`src/rtl/acc_force_collector_if.sv`:
```
// acc_force_collector_if
//   Bundles the collector's lane-input and merged-output signals.
//   Signal names match the original flat port list of acc_force_collector.
//   Inputs to the collector:
//     in_valid     [NUM_ACC]          per-lane done pulse
//     in_id        [NUM_ACC*ID_W]     lane i id at [i*ID_W +: ID_W], {cell_id, particle}
//     in_force_x/y/z [NUM_ACC*DATA_W] lane i force words, same packing
//     out_ready                       force cache accepts the current entry
//   Outputs from the collector:
//     out_valid, out_id, out_force_x/y/z, out_src (lane index),
//     overflow [NUM_ACC] (sticky drop flags), busy
//   Modports: master = accumulators + force cache side, slave = collector.
interface acc_force_collector_if #(
    parameter int DATA_WIDTH        = 32,
    parameter int PARTICLE_ID_WIDTH = 20,
    parameter int CELL_ID_WIDTH     = 3,
    parameter int NUM_ACC           = 7
);
    localparam int ID_W = 3 * CELL_ID_WIDTH + PARTICLE_ID_WIDTH;

    logic [NUM_ACC-1:0]            in_valid;
    logic [NUM_ACC*ID_W-1:0]       in_id;
    logic [NUM_ACC*DATA_WIDTH-1:0] in_force_x;
    logic [NUM_ACC*DATA_WIDTH-1:0] in_force_y;
    logic [NUM_ACC*DATA_WIDTH-1:0] in_force_z;
    logic                          out_valid;
    logic                          out_ready;
    logic [ID_W-1:0]               out_id;
    logic [DATA_WIDTH-1:0]         out_force_x;
    logic [DATA_WIDTH-1:0]         out_force_y;
    logic [DATA_WIDTH-1:0]         out_force_z;
    logic [2:0]                    out_src;
    logic [NUM_ACC-1:0]            overflow;
    logic                          busy;

    modport master (
        output in_valid, in_id, in_force_x, in_force_y, in_force_z, out_ready,
        input  out_valid, out_id, out_force_x, out_force_y, out_force_z,
               out_src, overflow, busy
    );

    modport slave (
        input  in_valid, in_id, in_force_x, in_force_y, in_force_z, out_ready,
        output out_valid, out_id, out_force_x, out_force_y, out_force_z,
               out_src, overflow, busy
    );
endinterface

```
`src/rtl/acc_force_collector.sv`:
```
// acc_force_collector
//   Captures the 1-cycle done pulses of NUM_ACC partial force accumulators into
//   per-lane FIFOs and round-robin merges them into one valid/ready stream for
//   the force cache write port. A pulse arriving at a full lane FIFO (with no
//   same-cycle pop of that lane) is dropped and sets that lane's sticky overflow.
//   Ports:
//     clk  clock
//     rst  synchronous, active-high reset
//     bus  acc_force_collector_if.slave (lane inputs, merged output, status)
//   Optional feature: define ACC_FORCE_COLLECTOR_ZERO_FILTER_EN to discard pulses
//   whose three force words are all +/-0.0; such pulses never set overflow.
module acc_force_collector #(
    parameter int DATA_WIDTH        = 32,
    parameter int PARTICLE_ID_WIDTH = 20,
    parameter int CELL_ID_WIDTH     = 3,
    parameter int NUM_ACC           = 7,
    parameter int FIFO_DEPTH        = 4
) (
    input logic                 clk,
    input logic                 rst,
    acc_force_collector_if.slave bus
);
    localparam int ID_W  = 3 * CELL_ID_WIDTH + PARTICLE_ID_WIDTH;
    localparam int PTR_W = $clog2(FIFO_DEPTH);
    localparam int CNT_W = PTR_W + 1;
    localparam int SRC_W = 3;
    localparam int unsigned LANES = NUM_ACC;
    localparam logic [CNT_W-1:0] FULL_COUNT = CNT_W'(FIFO_DEPTH);

    typedef struct packed {
        logic [ID_W-1:0]       id;
        logic [DATA_WIDTH-1:0] fx;
        logic [DATA_WIDTH-1:0] fy;
        logic [DATA_WIDTH-1:0] fz;
    } entry_t;

    entry_t             mem     [NUM_ACC][FIFO_DEPTH];
    logic [PTR_W-1:0]   wr_ptr  [NUM_ACC];
    logic [PTR_W-1:0]   rd_ptr  [NUM_ACC];
    logic [CNT_W-1:0]   count   [NUM_ACC];
    entry_t             lane_in [NUM_ACC];
    entry_t             head    [NUM_ACC];

    logic [NUM_ACC-1:0] non_empty;
    logic [NUM_ACC-1:0] full;
    logic [NUM_ACC-1:0] push_req;
    logic [NUM_ACC-1:0] push;
    logic [NUM_ACC-1:0] drop;
    logic [NUM_ACC-1:0] pop;

    logic               load;
    logic               grant_valid;
    logic [SRC_W-1:0]   grant_idx;
    int unsigned        scan;

    logic [SRC_W-1:0]   rr;
    logic               out_valid_q;
    entry_t             out_entry_q;
    logic [SRC_W-1:0]   out_src_q;
    logic [NUM_ACC-1:0] overflow_q;

    // Lane unpacking, optional zero filtering and FIFO status.
    always_comb begin
        for (int unsigned i = 0; i < LANES; i++) begin
            lane_in[i] = {bus.in_id[i*ID_W +: ID_W],
                          bus.in_force_x[i*DATA_WIDTH +: DATA_WIDTH],
                          bus.in_force_y[i*DATA_WIDTH +: DATA_WIDTH],
                          bus.in_force_z[i*DATA_WIDTH +: DATA_WIDTH]};
`ifdef ACC_FORCE_COLLECTOR_ZERO_FILTER_EN
            // Sign bit ignored: both +0.0 and -0.0 count as zero force.
            push_req[i] = bus.in_valid[i] &&
                          !((lane_in[i].fx[DATA_WIDTH-2:0] == '0) &&
                            (lane_in[i].fy[DATA_WIDTH-2:0] == '0) &&
                            (lane_in[i].fz[DATA_WIDTH-2:0] == '0));
`else
            push_req[i] = bus.in_valid[i];
`endif
            head[i]      = mem[i][rd_ptr[i]];
            non_empty[i] = (count[i] != '0);
            full[i]      = (count[i] == FULL_COUNT);
        end
    end

    // Round-robin arbiter: scan upward starting one past the last granted lane.
    always_comb begin
        load        = !out_valid_q || bus.out_ready;
        grant_valid = 1'b0;
        grant_idx   = '0;
        scan        = 0;
        for (int unsigned k = 1; k <= LANES; k++) begin
            scan = 32'(rr) + k;
            if (scan >= LANES) scan = scan - LANES;
            if (!grant_valid && non_empty[SRC_W'(scan)]) begin
                grant_valid = 1'b1;
                grant_idx   = SRC_W'(scan);
            end
        end
        pop = '0;
        if (load && grant_valid) pop[grant_idx] = 1'b1;
    end

    // A full lane still accepts a push when it is popped in the same cycle.
    always_comb begin
        for (int unsigned i = 0; i < LANES; i++) begin
            push[i] = push_req[i] && (!full[i] || pop[i]);
            drop[i] = push_req[i] && full[i] && !pop[i];
        end
    end

    always_ff @(posedge clk) begin
        for (int unsigned i = 0; i < LANES; i++) begin
            if (push[i]) mem[i][wr_ptr[i]] <= lane_in[i];
        end
    end

    always_ff @(posedge clk) begin
        if (rst) begin
            for (int unsigned i = 0; i < LANES; i++) begin
                wr_ptr[i] <= '0;
                rd_ptr[i] <= '0;
                count[i]  <= '0;
            end
            rr          <= '0;
            out_valid_q <= 1'b0;
            out_entry_q <= '0;
            out_src_q   <= '0;
            overflow_q  <= '0;
        end else begin
            for (int unsigned i = 0; i < LANES; i++) begin
                if (push[i]) wr_ptr[i] <= wr_ptr[i] + 1'b1;
                if (pop[i])  rd_ptr[i] <= rd_ptr[i] + 1'b1;
                if (push[i] && !pop[i])      count[i] <= count[i] + 1'b1;
                else if (!push[i] && pop[i]) count[i] <= count[i] - 1'b1;
            end
            overflow_q <= overflow_q | drop;
            if (load) begin
                out_valid_q <= grant_valid;
                if (grant_valid) begin
                    out_entry_q <= head[grant_idx];
                    out_src_q   <= grant_idx;
                    rr          <= grant_idx;
                end
            end
        end
    end

    assign bus.out_valid   = out_valid_q;
    assign bus.out_id      = out_entry_q.id;
    assign bus.out_force_x = out_entry_q.fx;
    assign bus.out_force_y = out_entry_q.fy;
    assign bus.out_force_z = out_entry_q.fz;
    assign bus.out_src     = out_src_q;
    assign bus.overflow    = overflow_q;
    assign bus.busy        = (|non_empty) || out_valid_q;
endmodule
```
`src/flat_wrapper.sv`:
```
// flat-port wrapper written by rule: the top's interface ports become plain ports
module acc_force_collector_flat 
#(
    parameter int DATA_WIDTH        = 32,
    parameter int PARTICLE_ID_WIDTH = 20,
    parameter int CELL_ID_WIDTH     = 3,
    parameter int NUM_ACC           = 7,
    parameter int FIFO_DEPTH        = 4
)
  (clk, rst, bus_in_valid, bus_in_id, bus_in_force_x, bus_in_force_y, bus_in_force_z, bus_out_ready, bus_out_valid, bus_out_id, bus_out_force_x, bus_out_force_y, bus_out_force_z, bus_out_src, bus_overflow, bus_busy);
  acc_force_collector_if #(.DATA_WIDTH(DATA_WIDTH), .PARTICLE_ID_WIDTH(PARTICLE_ID_WIDTH), .CELL_ID_WIDTH(CELL_ID_WIDTH), .NUM_ACC(NUM_ACC)) bus_i ();
  input logic clk;
  input logic rst;
  input wire logic [$bits(bus_i.in_valid)-1:0] bus_in_valid;
  input wire logic [$bits(bus_i.in_id)-1:0] bus_in_id;
  input wire logic [$bits(bus_i.in_force_x)-1:0] bus_in_force_x;
  input wire logic [$bits(bus_i.in_force_y)-1:0] bus_in_force_y;
  input wire logic [$bits(bus_i.in_force_z)-1:0] bus_in_force_z;
  input wire logic [$bits(bus_i.out_ready)-1:0] bus_out_ready;
  output wire logic [$bits(bus_i.out_valid)-1:0] bus_out_valid;
  output wire logic [$bits(bus_i.out_id)-1:0] bus_out_id;
  output wire logic [$bits(bus_i.out_force_x)-1:0] bus_out_force_x;
  output wire logic [$bits(bus_i.out_force_y)-1:0] bus_out_force_y;
  output wire logic [$bits(bus_i.out_force_z)-1:0] bus_out_force_z;
  output wire logic [$bits(bus_i.out_src)-1:0] bus_out_src;
  output wire logic [$bits(bus_i.overflow)-1:0] bus_overflow;
  output wire logic [$bits(bus_i.busy)-1:0] bus_busy;
  assign bus_i.in_valid = bus_in_valid;
  assign bus_i.in_id = bus_in_id;
  assign bus_i.in_force_x = bus_in_force_x;
  assign bus_i.in_force_y = bus_in_force_y;
  assign bus_i.in_force_z = bus_in_force_z;
  assign bus_i.out_ready = bus_out_ready;
  assign bus_out_valid = bus_i.out_valid;
  assign bus_out_id = bus_i.out_id;
  assign bus_out_force_x = bus_i.out_force_x;
  assign bus_out_force_y = bus_i.out_force_y;
  assign bus_out_force_z = bus_i.out_force_z;
  assign bus_out_src = bus_i.out_src;
  assign bus_overflow = bus_i.overflow;
  assign bus_busy = bus_i.busy;
  acc_force_collector #(.DATA_WIDTH(DATA_WIDTH), .PARTICLE_ID_WIDTH(PARTICLE_ID_WIDTH), .CELL_ID_WIDTH(CELL_ID_WIDTH), .NUM_ACC(NUM_ACC), .FIFO_DEPTH(FIFO_DEPTH)) u_core (.clk(clk), .rst(rst), .bus(bus_i));
endmodule
```
`config.mk`:
```
export PLATFORM = ihp-sg13g2
export DESIGN_NAME = acc_force_collector_flat
export DESIGN_NICKNAME = d
export VERILOG_FILES = /design/src/rtl/acc_force_collector_if.sv /design/src/rtl/acc_force_collector.sv /design/src/flat_wrapper.sv
export SDC_FILE = /design/constraint.sdc
export NUM_CORES = 2
export LEC_CHECK = 0
export ABC_AREA = 1
export BUFFER_PORTS_ARGS = -buffer_cell sg13g2_buf_2
export CAP_MARGIN = 30
export CORE_UTILIZATION = 40
export CTS_CLUSTER_DIAMETER = 200
export DETAILED_ROUTE_END_ITERATION = 8
export MAX_ROUTING_LAYER = Metal4
export PLACE_DENSITY = 0.65
export SLEW_MARGIN = 30
export SYNTH_ARGS = -nofsm -noshare
export SYNTH_HDL_FRONTEND = slang
export SYNTH_SLANG_ARGS = --single-unit
```
`constraint.sdc`:
```
create_clock -name clk -period 2.5 [get_ports clk]
set_clock_uncertainty 0.05 [all_clocks]
set_input_delay 0.5 -clock clk [delete_from_list [all_inputs] [get_ports clk]]
set_output_delay 0.5 -clock clk [all_outputs]
set_load 0.005 [all_outputs]
```
`ihp-sg13g2_excerpts/config.mk`:
```
# From ihp-sg13g2/config.mk (excerpt)
# The design's config.mk overrides what is set with ?=.
export DONT_USE_CELLS += \
sg13g2_lgcp_1 \
sg13g2_sighold \
sg13g2_slgcp_1 \
sg13g2_dfrbp_2
export MIN_ROUTING_LAYER    ?= Metal2
export MAX_ROUTING_LAYER    ?= Metal5
```
`ihp-sg13g2_excerpts/tech.lef`:
```
# From ihp-sg13g2/lef/sg13g2_tech.lef (excerpt)
LAYER Metal2
  TYPE ROUTING ;
  DIRECTION VERTICAL ;
  PITCH 0.48 ;
  WIDTH 0.20 ;
END Metal2
LAYER Metal3
  TYPE ROUTING ;
  DIRECTION HORIZONTAL ;
  PITCH 0.42 ;
  WIDTH 0.20 ;
END Metal3
LAYER Metal4
  TYPE ROUTING ;
  DIRECTION VERTICAL ;
  PITCH 0.48 ;
  WIDTH 0.20 ;
END Metal4
LAYER Metal5
  TYPE ROUTING ;
  DIRECTION HORIZONTAL ;
  PITCH 0.42 ;
  WIDTH 0.20 ;
END Metal5
# From ihp-sg13g2/lef/sg13g2_stdcell.lef (excerpt)
SITE CoreSite
  CLASS CORE ;
  SIZE 0.48 BY 3.78 ;
END CoreSite
```
`ihp-sg13g2_excerpts/setRC.tcl`:
```
# From ihp-sg13g2/setRC.tcl (excerpt)
# kohm/um and pF/um, for estimates until the routed wires are extracted.
set_layer_rc -layer Metal2 -resistance 2.53519E-03 -capacitance 1.69121E-04
set_layer_rc -layer Metal3 -resistance 1.54329E-03 -capacitance 1.82832E-04
set_layer_rc -layer Metal4 -resistance 6.31424E-04 -capacitance 1.66454E-04
set_layer_rc -layer Metal5 -resistance 6.84051E-04 -capacitance 8.57431E-05
set_wire_rc -signal -resistance 2.07259E-03 -capacitance 1.73072E-04
set_wire_rc -clock -resistance 2.48603E-03 -capacitance 1.44812E-04
```
`ihp-sg13g2_excerpts/cells.lib`:
```
/* An excerpt, not the whole library; the values are those that the flow read. It holds, for a
   selection of cell families, the type with the most instances after synthesis. Some cells of the
   worst setup path after layout are included. Some of that path's arcs have their delay table, with
   only the index points near the path's slews and loads. Where several tables fit an arc's edges,
   the slowest sets its delay; tables that set no delay on this path are left out. Other cells,
   attributes and tables are omitted. */
/* ihp-sg13g2/lib/sg13g2_stdcell_typ_1p20V_25C.lib */
library (sg13g2_stdcell_typ_1p20V_25C) {
  delay_model : table_lookup;
  capacitive_load_unit (1,pf);
  leakage_power_unit : "1pW";
  time_unit : "1ns";
  voltage_unit : "1V";
  nom_temperature : 25;
  nom_voltage : 1.2;
  operating_conditions (sg13g2_stdcell_typ_1p20V_25C) {
    process : 1;
    temperature : 25;
    voltage : 1.2;
  }
  lu_table_template (TIMING_DELAY_7x7ds1) {
    variable_1 : input_net_transition;
    variable_2 : total_output_net_capacitance;
  }
  cell (sg13g2_a21oi_1) {
    area : 9.072;
    cell_leakage_power : 114.477;
    pin (Y) {
      direction : "output";
      function : "!((A1*A2)+B1)";
      timing () {
        related_pin : "B1";
        timing_sense : negative_unate;
        timing_type : combinational;
        when : "(A1 * !A2)";
        cell_rise (TIMING_DELAY_7x7ds1) {
          index_1 ("0.0186, 0.0966");
          index_2 ("0.001, 0.0234");
          values ( \
            "0.0442518, 0.177882", \
            "0.0714742, 0.213119" \
          );
        }
      }
    }
    pin (A1) {
      direction : "input";
      capacitance : 0.00301392;
    }
    pin (A2) {
      direction : "input";
      capacitance : 0.00304949;
    }
    pin (B1) {
      direction : "input";
      capacitance : 0.00287829;
    }
  }
  cell (sg13g2_buf_8) {
    area : 23.5872;
    pin (X) {
      direction : "output";
      function : "A";
      timing () {
        related_pin : "A";
        timing_sense : positive_unate;
        timing_type : combinational;
        cell_rise (TIMING_DELAY_7x7ds1) {
          index_1 ("0.0186, 0.0966, 0.174");
          index_2 ("0.001, 0.1872");
          values ( \
            "0.0558704, 0.128711", \
            "0.0936785, 0.167695", \
            "0.118276, 0.194256" \
          );
        }
      }
    }
    pin (A) {
      direction : "input";
      capacitance : 0.00856578;
    }
  }
  cell (sg13g2_dfrbpq_1) {
    area : 48.9888;
    cell_leakage_power : 510.516;
    pin (Q) {
      direction : "output";
      function : "IQ";
    }
    pin (CLK) {
      direction : "input";
      capacitance : 0.00276968;
    }
    pin (D) {
      direction : "input";
      capacitance : 0.00141962;
    }
    pin (RESET_B) {
      direction : "input";
      capacitance : 0.00508666;
    }
    ff (IQ,IQN) {
      clear : "RESET_B'";
      clocked_on : "CLK";
      next_state : "D";
    }
  }
  cell (sg13g2_dfrbpq_2) {
    area : 50.8032;
    pin (Q) {
      direction : "output";
      function : "IQ";
      timing () {
        related_pin : "CLK";
        timing_sense : non_unate;
        timing_type : rising_edge;
        cell_rise (TIMING_DELAY_7x7ds1) {
          index_1 ("0.0186, 0.0966");
          index_2 ("0.001, 0.0468");
          values ( \
            "0.167479, 0.239245", \
            "0.205028, 0.276785" \
          );
        }
      }
    }
    pin (CLK) {
      direction : "input";
      capacitance : 0.00277906;
    }
    pin (D) {
      direction : "input";
      capacitance : 0.00142328;
    }
    pin (RESET_B) {
      direction : "input";
      capacitance : 0.00513072;
    }
    ff (IQ,IQN) {
      clear : "RESET_B'";
      clocked_on : "CLK";
      next_state : "D";
    }
  }
  cell (sg13g2_inv_1) {
    area : 5.4432;
    cell_leakage_power : 63.0032;
    pin (Y) {
      direction : "output";
      function : "!(A)";
    }
    pin (A) {
      direction : "input";
      capacitance : 0.00286745;
    }
  }
  cell (sg13g2_nand2_1) {
    area : 7.2576;
    cell_leakage_power : 81.2456;
    pin (Y) {
      direction : "output";
      function : "!(A*B)";
    }
    pin (A) {
      direction : "input";
      capacitance : 0.00288593;
    }
    pin (B) {
      direction : "input";
      capacitance : 0.00297812;
    }
  }
  cell (sg13g2_nand2_2) {
    area : 10.8864;
    pin (Y) {
      direction : "output";
      function : "!(A*B)";
      timing () {
        related_pin : "A";
        timing_sense : negative_unate;
        timing_type : combinational;
        cell_rise (TIMING_DELAY_7x7ds1) {
          index_1 ("0.0186, 0.0966");
          index_2 ("0.001, 0.0468");
          values ( \
            "0.0204448, 0.0866931", \
            "0.0389719, 0.129352" \
          );
        }
      }
    }
    pin (A) {
      direction : "input";
      capacitance : 0.00559162;
    }
    pin (B) {
      direction : "input";
      capacitance : 0.00571313;
    }
  }
  cell (sg13g2_nor3_2) {
    area : 16.3296;
    pin (Y) {
      direction : "output";
      function : "!(A+B+C)";
      timing () {
        related_pin : "B";
        timing_sense : negative_unate;
        timing_type : combinational;
        cell_rise (TIMING_DELAY_7x7ds1) {
          index_1 ("0.0966, 0.174, 0.3294");
          index_2 ("0.001, 0.0468, 0.078");
          values ( \
            "0.0892436, 0.298488, 0.43628", \
            "0.103805, 0.324675, 0.46273", \
            "0.121817, 0.374676, 0.516109" \
          );
        }
      }
    }
    pin (A) {
      direction : "input";
      capacitance : 0.00575969;
    }
    pin (B) {
      direction : "input";
      capacitance : 0.0057518;
    }
    pin (C) {
      direction : "input";
      capacitance : 0.00557185;
    }
  }
  cell (sg13g2_o21ai_1) {
    area : 9.072;
    cell_leakage_power : 126.64;
    pin (Y) {
      direction : "output";
      function : "!((A1+A2)*B1)";
      timing () {
        related_pin : "A1";
        timing_sense : negative_unate;
        timing_type : combinational;
        cell_rise (TIMING_DELAY_7x7ds1) {
          index_1 ("0.0186, 0.0966");
          index_2 ("0.001, 0.0234");
          values ( \
            "0.0668415, 0.223627", \
            "0.0953483, 0.256032" \
          );
        }
      }
    }
    pin (A1) {
      direction : "input";
      capacitance : 0.00337155;
    }
    pin (A2) {
      direction : "input";
      capacitance : 0.0033406;
    }
    pin (B1) {
      direction : "input";
      capacitance : 0.00320963;
    }
  }
}
```
After elaboration in Yosys (flattened, before gate mapping)
Memory sizes are Yosys's and may differ from the RTL's. Index checks and enable logic that the tools add are counted.

Register bits after elaboration: 136. RAM bits: 3549. Input bits: 885. Output and inout port bits: 137. Word-level logic and storage cells: 442. Memories kept: 4.

Memories: u_core.mem (words 7, bits a word 500, read ports 7, clocked after Yosys merged registers in 0, wr ports 7, line acc_force_collector.sv:37) `entry_t mem [NUM_ACC][FIFO_DEPTH];`; u_core.count (words 7, bits a word 3, read ports 7, clocked after Yosys merged registers in 0, wr ports 7, line acc_force_collector.sv:40) `logic [CNT_W-1:0] count [NUM_ACC];`; u_core.rd_ptr (words 7, bits a word 2, read ports 7, clocked after Yosys merged registers in 0, wr ports 7, line acc_force_collector.sv:39) `logic [PTR_W-1:0] rd_ptr [NUM_ACC];`; u_core.wr_ptr (words 7, bits a word 2, read ports 7, clocked after Yosys merged registers in 0, wr ports 7, line acc_force_collector.sv:38) `logic [PTR_W-1:0] wr_ptr [NUM_ACC];`.

$add $sub $neg: 42. Order comparisons: 38. Eq/ne operators: 7. Muxes and demuxes: 204. Bitwise logic cells: 44. Reduce and logical (&&, ||, !) cells: 96.

Operator list (number): 500-bit two-way mux (7); 125-bit two-way mux (23); 125-bit binary-select mux with 2-bit select (7); 125-bit demux with 2-bit select (7); 125-bit binary-select mux with 3-bit select (1); 1-bit two-way mux (108); 3-bit two-way mux (28); 1-bit logical AND (50); 3-bit greater-or-equal comparator, second input constant (14); 2-bit NOT with 3-bit output (14); 3-bit by 4-bit < comparator with 1-bit output, second input constant (8); 2-bit by 1-bit adder with 2-bit output, second input constant (14); 4-bit by 3-bit greater-or-equal comparator with 1-bit output, second input constant (7); 1-bit zero test (28); 2-bit two-way mux (14); 1-bit bitwise OR (28); 3-bit by 1-bit adder with 3-bit output, second input constant (7); 1-bit binary-select mux with 3-bit select (7); 3-bit equality test, second input constant (7); 3-bit by 1-bit < comparator with 1-bit output, second input constant (7); 3-bit nonzero test (7); 3-bit by 1-bit subtractor with 3-bit output, second input constant (7); 3-bit subtractor, second input constant (7); 3-bit by 3-bit adder with 4-bit output, second input constant (4); 11 further kinds (20).

Logic depth before layout (Yosys ltp)
Depth in word-level cells: 38. Depth in mapped cells: 34. Depth with buffers taken out: 27.

Worst setup path after synthesis
Ideal clock, no wire load.

Kind: register to register. From: reg u_core.rr[1]. To: mem u_core.mem[3][100] (netlist bit). Library setup time: 126 ps. Arrival: 2384 ps. Data required time: 2324 ps. Setup slack: -61 ps. Stages on the path, launching flop included: 32. Buffers on the path: 12. Clock period less this slack: 2561 ps. Path through: dfrbpq_1 -> buf_8 -> buf_16 -> nor2_2 -> buf_8 -> nor2_2 -> nand2_2 -> nand2_2 -> a21oi_1 -> nand2_2 -> nand3_1 -> buf_2 -> a21oi_2 -> buf_8 -> nand3_1 -> buf_4 -> nor3_1 -> nand2b_1 -> nor2_1 -> buf_4 -> nor2_2 -> buf_8 -> nand2_2 -> nand2b_2 -> buf_8 -> nand2_2 -> nor3_1 -> buf_4 -> buf_8 -> buf_8 -> nand2_1 -> o21ai_1.

RTL lines: start: declaration (line acc_force_collector.sv:56) `logic [SRC_W-1:0] rr;`; start signal: assignment (line acc_force_collector.sv:141) `rr <= grant_idx;`; end: declaration (line acc_force_collector.sv:37).

Cells and area after synthesis, for the excerpt's cell types
Instances and area: dfrbpq_1 (number 3685, total area 180523.7 µm²); nand2_1 (number 3403, total area 24697.6 µm²); a21oi_1 (number 3040, total area 27578.9 µm²); o21ai_1 (number 2767, total area 25102.2 µm²); inv_1 (number 2078, total area 11311.0 µm²); buf_8 (number 491, total area 11581.3 µm²); nand2_2 (number 33, total area 359.3 µm²); nor3_2 (number 18, total area 293.9 µm²); other types (26) (number 5166, total area 47913.9 µm²); total (number 20681, total area 329361.8 µm²).

Worst setup path after layout, arc by arc
Extracted parasitics: loads include the wires, and delays are computed at the effective capacitance, not at the whole load.

Kind: register to register. Launch clock arrival: 0.5626 ns.

Arc by arc: dfrbpq_2 (pins CLK->Q, edges rise->rise, input wire delay 0.0000 ns, input transition 0.0249 ns, fanout 6, load capacitance 0.0360 pF, arc delay 0.2251 ns, output arrival 0.7877 ns); buf_2 (pins A->X, edges rise->rise, input wire delay 0.0001 ns, input transition 0.0834 ns, fanout 5, load capacitance 0.0284 pF, arc delay 0.1294 ns, output arrival 0.9173 ns); nor2_2 (pins A->Y, edges rise->fall, input wire delay 0.0003 ns, input transition 0.0683 ns, fanout 2, load capacitance 0.0164 pF, arc delay 0.0653 ns, output arrival 0.9828 ns); nor2_2 (pins A->Y, edges fall->rise, input wire delay 0.0003 ns, input transition 0.0446 ns, fanout 4, load capacitance 0.0234 pF, arc delay 0.1161 ns, output arrival 1.0993 ns); nand2_2 (pins B->Y, edges rise->fall, input wire delay 0.0004 ns, input transition 0.1109 ns, fanout 3, load capacitance 0.0195 pF, arc delay 0.1066 ns, output arrival 1.2062 ns); nand2_2 (pins A->Y, edges fall->rise, input wire delay 0.0003 ns, input transition 0.0756 ns, fanout 4, load capacitance 0.0278 pF, arc delay 0.0826 ns, output arrival 1.2891 ns); inv_2 (pins A->Y, edges rise->fall, input wire delay 0.0006 ns, input transition 0.0750 ns, fanout 2, load capacitance 0.0094 pF, arc delay 0.0432 ns, output arrival 1.3329 ns); nand2_2 (pins A->Y, edges fall->rise, input wire delay 0.0001 ns, input transition 0.0290 ns, fanout 1, load capacitance 0.0080 pF, arc delay 0.0335 ns, output arrival 1.3665 ns); nand2_2 (pins B->Y, edges rise->fall, input wire delay 0.0001 ns, input transition 0.0386 ns, fanout 2, load capacitance 0.0071 pF, arc delay 0.0533 ns, output arrival 1.4199 ns); buf_1 (pins A->X, edges fall->fall, input wire delay 0.0000 ns, input transition 0.0391 ns, fanout 1, load capacitance 0.0054 pF, arc delay 0.0722 ns, output arrival 1.4921 ns); nor2b_2 (pins B_N->Y, edges fall->fall, input wire delay 0.0000 ns, input transition 0.0268 ns, fanout 2, load capacitance 0.0094 pF, arc delay 0.0849 ns, output arrival 1.5771 ns); o21ai_1 (pins A1->Y, edges fall->rise, input wire delay 0.0001 ns, input transition 0.0318 ns, fanout 3, load capacitance 0.0183 pF, arc delay 0.1933 ns, output arrival 1.7705 ns); [... 6 more ...]; nor2_2 (pins B->Y, edges fall->rise, input wire delay 0.0000 ns, input transition 0.0334 ns, fanout 2, load capacitance 0.0243 pF, arc delay 0.1082 ns, output arrival 2.3789 ns); buf_8 (pins A->X, edges rise->rise, input wire delay 0.0004 ns, input transition 0.1148 ns, fanout 8, load capacitance 0.0852 pF, arc delay 0.1298 ns, output arrival 2.5091 ns); nand2_2 (pins A->Y, edges rise->fall, input wire delay 0.0038 ns, input transition 0.0578 ns, fanout 2, load capacitance 0.0130 pF, arc delay 0.0672 ns, output arrival 2.5801 ns); nand2b_2 (pins B->Y, edges fall->rise, input wire delay 0.0002 ns, input transition 0.0548 ns, fanout 2, load capacitance 0.0099 pF, arc delay 0.0438 ns, output arrival 2.6242 ns); nand2_2 (pins A->Y, edges rise->fall, input wire delay 0.0001 ns, input transition 0.0379 ns, fanout 4, load capacitance 0.0347 pF, arc delay 0.1100 ns, output arrival 2.7343 ns); nor3_2 (pins B->Y, edges fall->rise, input wire delay 0.0012 ns, input transition 0.1139 ns, fanout 3, load capacitance 0.0237 pF, arc delay 0.1973 ns, output arrival 2.9329 ns); buf_1 (pins A->X, edges rise->rise, input wire delay 0.0002 ns, input transition 0.1826 ns, fanout 1, load capacitance 0.0045 pF, arc delay 0.1159 ns, output arrival 3.0490 ns); buf_2 (pins A->X, edges rise->rise, input wire delay 0.0000 ns, input transition 0.0341 ns, fanout 4, load capacitance 0.0387 pF, arc delay 0.1206 ns, output arrival 3.1697 ns); buf_8 (pins A->X, edges rise->rise, input wire delay 0.0012 ns, input transition 0.0880 ns, fanout 8, load capacitance 0.0345 pF, arc delay 0.1026 ns, output arrival 3.2734 ns); buf_1 (pins A->X, edges rise->rise, input wire delay 0.0004 ns, input transition 0.0325 ns, fanout 8, load capacitance 0.0418 pF, arc delay 0.1720 ns, output arrival 3.4458 ns); nor2_1 (pins B->Y, edges rise->fall, input wire delay 0.0013 ns, input transition 0.1752 ns, fanout 1, load capacitance 0.0043 pF, arc delay 0.0695 ns, output arrival 3.5166 ns); a21oi_1 (pins B1->Y, edges fall->rise, input wire delay 0.0000 ns, input transition 0.0477 ns, fanout 1, load capacitance 0.0062 pF, arc delay 0.0861 ns, output arrival 3.6027 ns).

Arrival: 3.6028 ns. Data required time: 2.8926 ns. Setup slack: -0.7102 ns.

==> results.md <==
- The number of DRC markers in iteration 0 is 12.9k.
- The combined global-route utilization of all metal layers is 19.0%.
- The clock tree root driver cell is buf_16.
- The number of max-cap violations is 0.
- After detailed routing, the number of remaining DRC violations is 0.
- After clock tree synthesis, the clock-pin slew on the worst setup and hold paths is 0.03 ns.
- The number of warnings reported in the yosys synthesis log is 4.
- The total half-perimeter wirelength after legalization and detailed placement is 808,000 um.
- The number of clock buffers added by TritonCTS is 659.
- The die covers 888,000 sq um.
- The number of buffer cells added on primary ports is 1,021.
- The tap cell instance count is 0.
- The worst slew margin relative to its limit is 78.9%.
- The count of endpoints failing hold in the final timing report is 0.
- The arrival time at the worst endpoint is 3.60 ns.
- The number of different library cells used by synthesis comes to 34.
- The total placed instance area is 386,000 sq um.
- The power per cell area is 710 nW/um^2.
- Averaged over all synthesized cells, the footprint is 15.9 sq um.
- The worst setup path category is reg -> reg.
- The final-report setup violation count is 3,678.
- After routing the design area is 440,000 sq um.
- The clock tree from TritonCTS is done.
- Across all hold checks on the routed design, the worst slack comes to 0.208 ns.
- The detailed-routed wire length on Metal3 is 443,000 um.
- The instance count of the mapped netlist is 20.7k.
- The later pin in the worst-skew pair is clocked with a latency of 0.57 ns.
- After detailed routing, the number of vias per cell comes to 5.81.
- Detailed routing inserted a total of 167k vias.
- In this run the biggest area consumer among cell types represents 54.8% of the synthesized area.
- The initial core utilization is 40.2%.
- The number of antenna-violating nets in the routed design is 0.
- For this run the aggregate overflow at the end of global routing stands at 0.
- The first-pass detailed-route iteration total is 5.
- The max-fanout violation count is 6.
- The congestion estimate from routability-driven global placement came to 0.705.
- The number of antenna violations at the first check in global routing is 116.
- The peak clock frequency supported by timing is 0.312 GHz.
- On the worst path, the slowest cell contributes a delay of 0.23 ns.
- The biggest area contributor in the post-synthesis netlist is dfrbpq_1.
- For this run, the post-layout net count is 29.6k.
- The floorplan core area is 819,000 sq um.
- The clock sink count is 3,685.
- Entering global routing, the biggest net connects 17 pins.
- The total number of H-tree levels is 7.
- The post-route fraction of the period consumed by the critical path is 128%.
- The layout cell share with drive strength beyond 1 is 14.6%.
- The floorplan die height is 942 um.
- For the pin with the worst max-slew slack, the measured transition is 0.529 ns.
- Synthesis inferred 3,685 register bits.
- The total routed wire length on the Metal2 layer is 483,000 um.
- Setup slack on the critical path of the routed design comes to -0.710 ns.
- The cell with the largest stage delay on the worst path is dfrbpq_2.
- Prior to clock tree synthesis, the placed netlist has a worst setup slack of -1.09 ns.
- The leakage power is 27,100 nW.
- The commonest non-fill, non-tap cell in the layout is tiehi.
- Among the stages of the critical path, the cell type that occurs most often is nand2_2.
- In the layout the commonest cells are 3,685 x tiehi, 3,682 x dfrbpq_1, 3,265 x nand2_1, 3,021 x a21oi_1, 2,767 x o21ai_1.
- The largest fanout on the critical path is 8.
- The worst setup path is launched from a register.
- The site row count is 239.
- The width of the chip is 942 um.
- The first global-routing pass estimated 1,370,000 um of wire.
- The final reports fail on max-fanout violations, negative setup slack.
- The routed design uses 65,600 um of Metal4 wire.
- Setup repair after global routing could not meet its margin everywhere.
- The aggregate routed wire length is 991,000 um.
- The endpoint type of the worst setup path is a register.
- The worst path in the final design needs a cycle of 3.21 ns, including I/O delays and setup.
- The proportion of synthesized chip area in sequential cells is 54.8%.
- The I/O pin count is 1,022.
- In the post-synthesis netlist, the biggest area contributors are dfrbpq_1 55%, a21oi_1 8.4%, o21ai_1 7.6%.
- The core occupancy in the finished layout is 53.7%.
- Compared with the post-synthesis result, the final layout area differs by 33.5%.
- For the final routed database, the setup TNS stands at -1836.02 ns.
- The tightest min-delay check is of the in -> reg type.
- Data on the critical path is required at its endpoint by 2.89 ns.
- The via count of the first global-routing pass came to 164k.
- The run finished, with violations left.
- The peak supply drop is 134 mV.
- The post-synthesis cell area is 329,000 sq um.
- The number of fill cells in the layout is 44.7k.
- The number of pins exceeding their max-slew limit in the final report is 0.
- After detailed routing, the average wire length per cell comes to 34.4 um.
- The deepest clock path buffer count is 5.
==> per-layer routing <==
metal / part of all wire [%] / global-route usage (%) / up-vias
Metal1: - / - / 83166
Metal2: 49 / 32.6 / 78157
Metal3: 45 / 22.5 / 6115
Metal4: 6.6 / 1.07 / 0
Metal5: 0 / - / -
==> worst paths after layout <==
kind	startpoint	to	slack, ns	cells after the start
worst max register to register	u_core.rr[0]	u_core.mem[2][182]	-0.71	29
worst min register to register	u_core.mem[3][441]	u_core.mem[3][441]	0.23	2
worst max-delay path	u_core.rr[0]	u_core.mem[2][182]	-0.71	29
worst min-delay path	bus_in_id[200]	u_core.mem[6][372]	0.21	3
==> sequential cells by signal, indices dropped and copies added (netlist names) <==
name	flops
u_core.mem	3500
u_core.bus.out_force_x	32
u_core.bus.out_force_y	32
u_core.bus.out_force_z	32
u_core.bus.out_id	29
u_core.count	21
u_core.rd_ptr	14
u_core.wr_ptr	14
u_core.bus.overflow	7
u_core.rr	3
u_core.bus.out_valid	1
==> stage by stage <==
| step | power [W] | cells |
|---|---|---|
| 2_1_floorplan | 0.166 | 24365 |
| 3_3_place_gp | 0.241 | 27049 |
| 3_5_place_dp | 0.242 | 27082 |
| 4_1_cts | 0.312 | 28708 |
| 5_1_grt | 0.327 | 28796 |
| 6_report | 0.312 | 28806 |
==> power breakdown <==
part | internal (W) | total [W] | switching, W
sequential | 0.115 | 0.124 | 0.00920
combinational | 0.0536 | 0.126 | 0.0728
clock | 0.0413 | 0.0614 | 0.0201
total | 0.210 | 0.312 | 0.102
==> Yosys cell counts <==
cell type	number
buf_1	1002
nand2_1	3403
a22oi_1	500
xor2_1	3
nor4_1	2
and2_1	125
buf_2	95
a21oi_1	3040
a221oi_1	126
nand3b_1	1
and3_1	1
nand2_2	33
mux2_1	125
tiehi	1
a21oi_2	2
nor3_2	18
nor2_2	23
inv_2	10
xnor2_1	6
inv_4	4
a21o_1	251
nor2_1	1583
nor3_1	410
buf_4	286
dfrbpq_1	3685
nand2b_2	7
buf_8	491
nor2b_1	131
nand3_1	179
inv_1	2078
nand4_1	14
nand2b_1	268
buf_16	11
o21ai_1	2767
==> critical path: cells and delay by family, from the launching register on <==
family,cells,cell delay [ns]
buffers and inverters,9,0.98
AO/OA/AOI/OAI,2,0.28
AND/OR/NAND/NOR,18,1.54
flip-flops,1,0.23
==> cell families (layout without fill, tap and decap cells) <==
family | count (synthesis) | count (layout) | synth area share (%)
AND/OR/NAND/NOR | 6198 | 6198 | 14.4
AO/OA/AOI/OAI | 6686 | 6686 | 19.2
other | 1 | 3748 | 0.00220
flip-flops | 3685 | 3685 | 54.8
buffers and inverters | 3977 | 8355 | 10.9
multiplexers | 125 | 125 | 0.689
XOR/XNOR | 9 | 9 | 0.0397
==> timing repair <==
action,4_1_cts,5_1_grt
setup buffers,132,36
gates resized for setup,630,190
pin swaps,94,48
setup endpoints to repair,3680,3683
hold buffers,793,0
hold endpoints to repair,3050,0
==> area by class of cell <==
cell class | count | area (sq um) | share of cell area [%]
tie | 3685 | 26700 | 6.08
clock buffer | 710 | 32200 | 7.32
antenna | 63 | 343 | 0.0780
timing repair buffer | 5550 | 73800 | 16.8
clock inverter | 3 | 20.0 | 0.00454
inverter | 2092 | 11400 | 2.60
multi-input combinational | 13018 | 115000 | 26.1
sequential | 3685 | 181000 | 41.1
(Power assumes the default switching activity.)
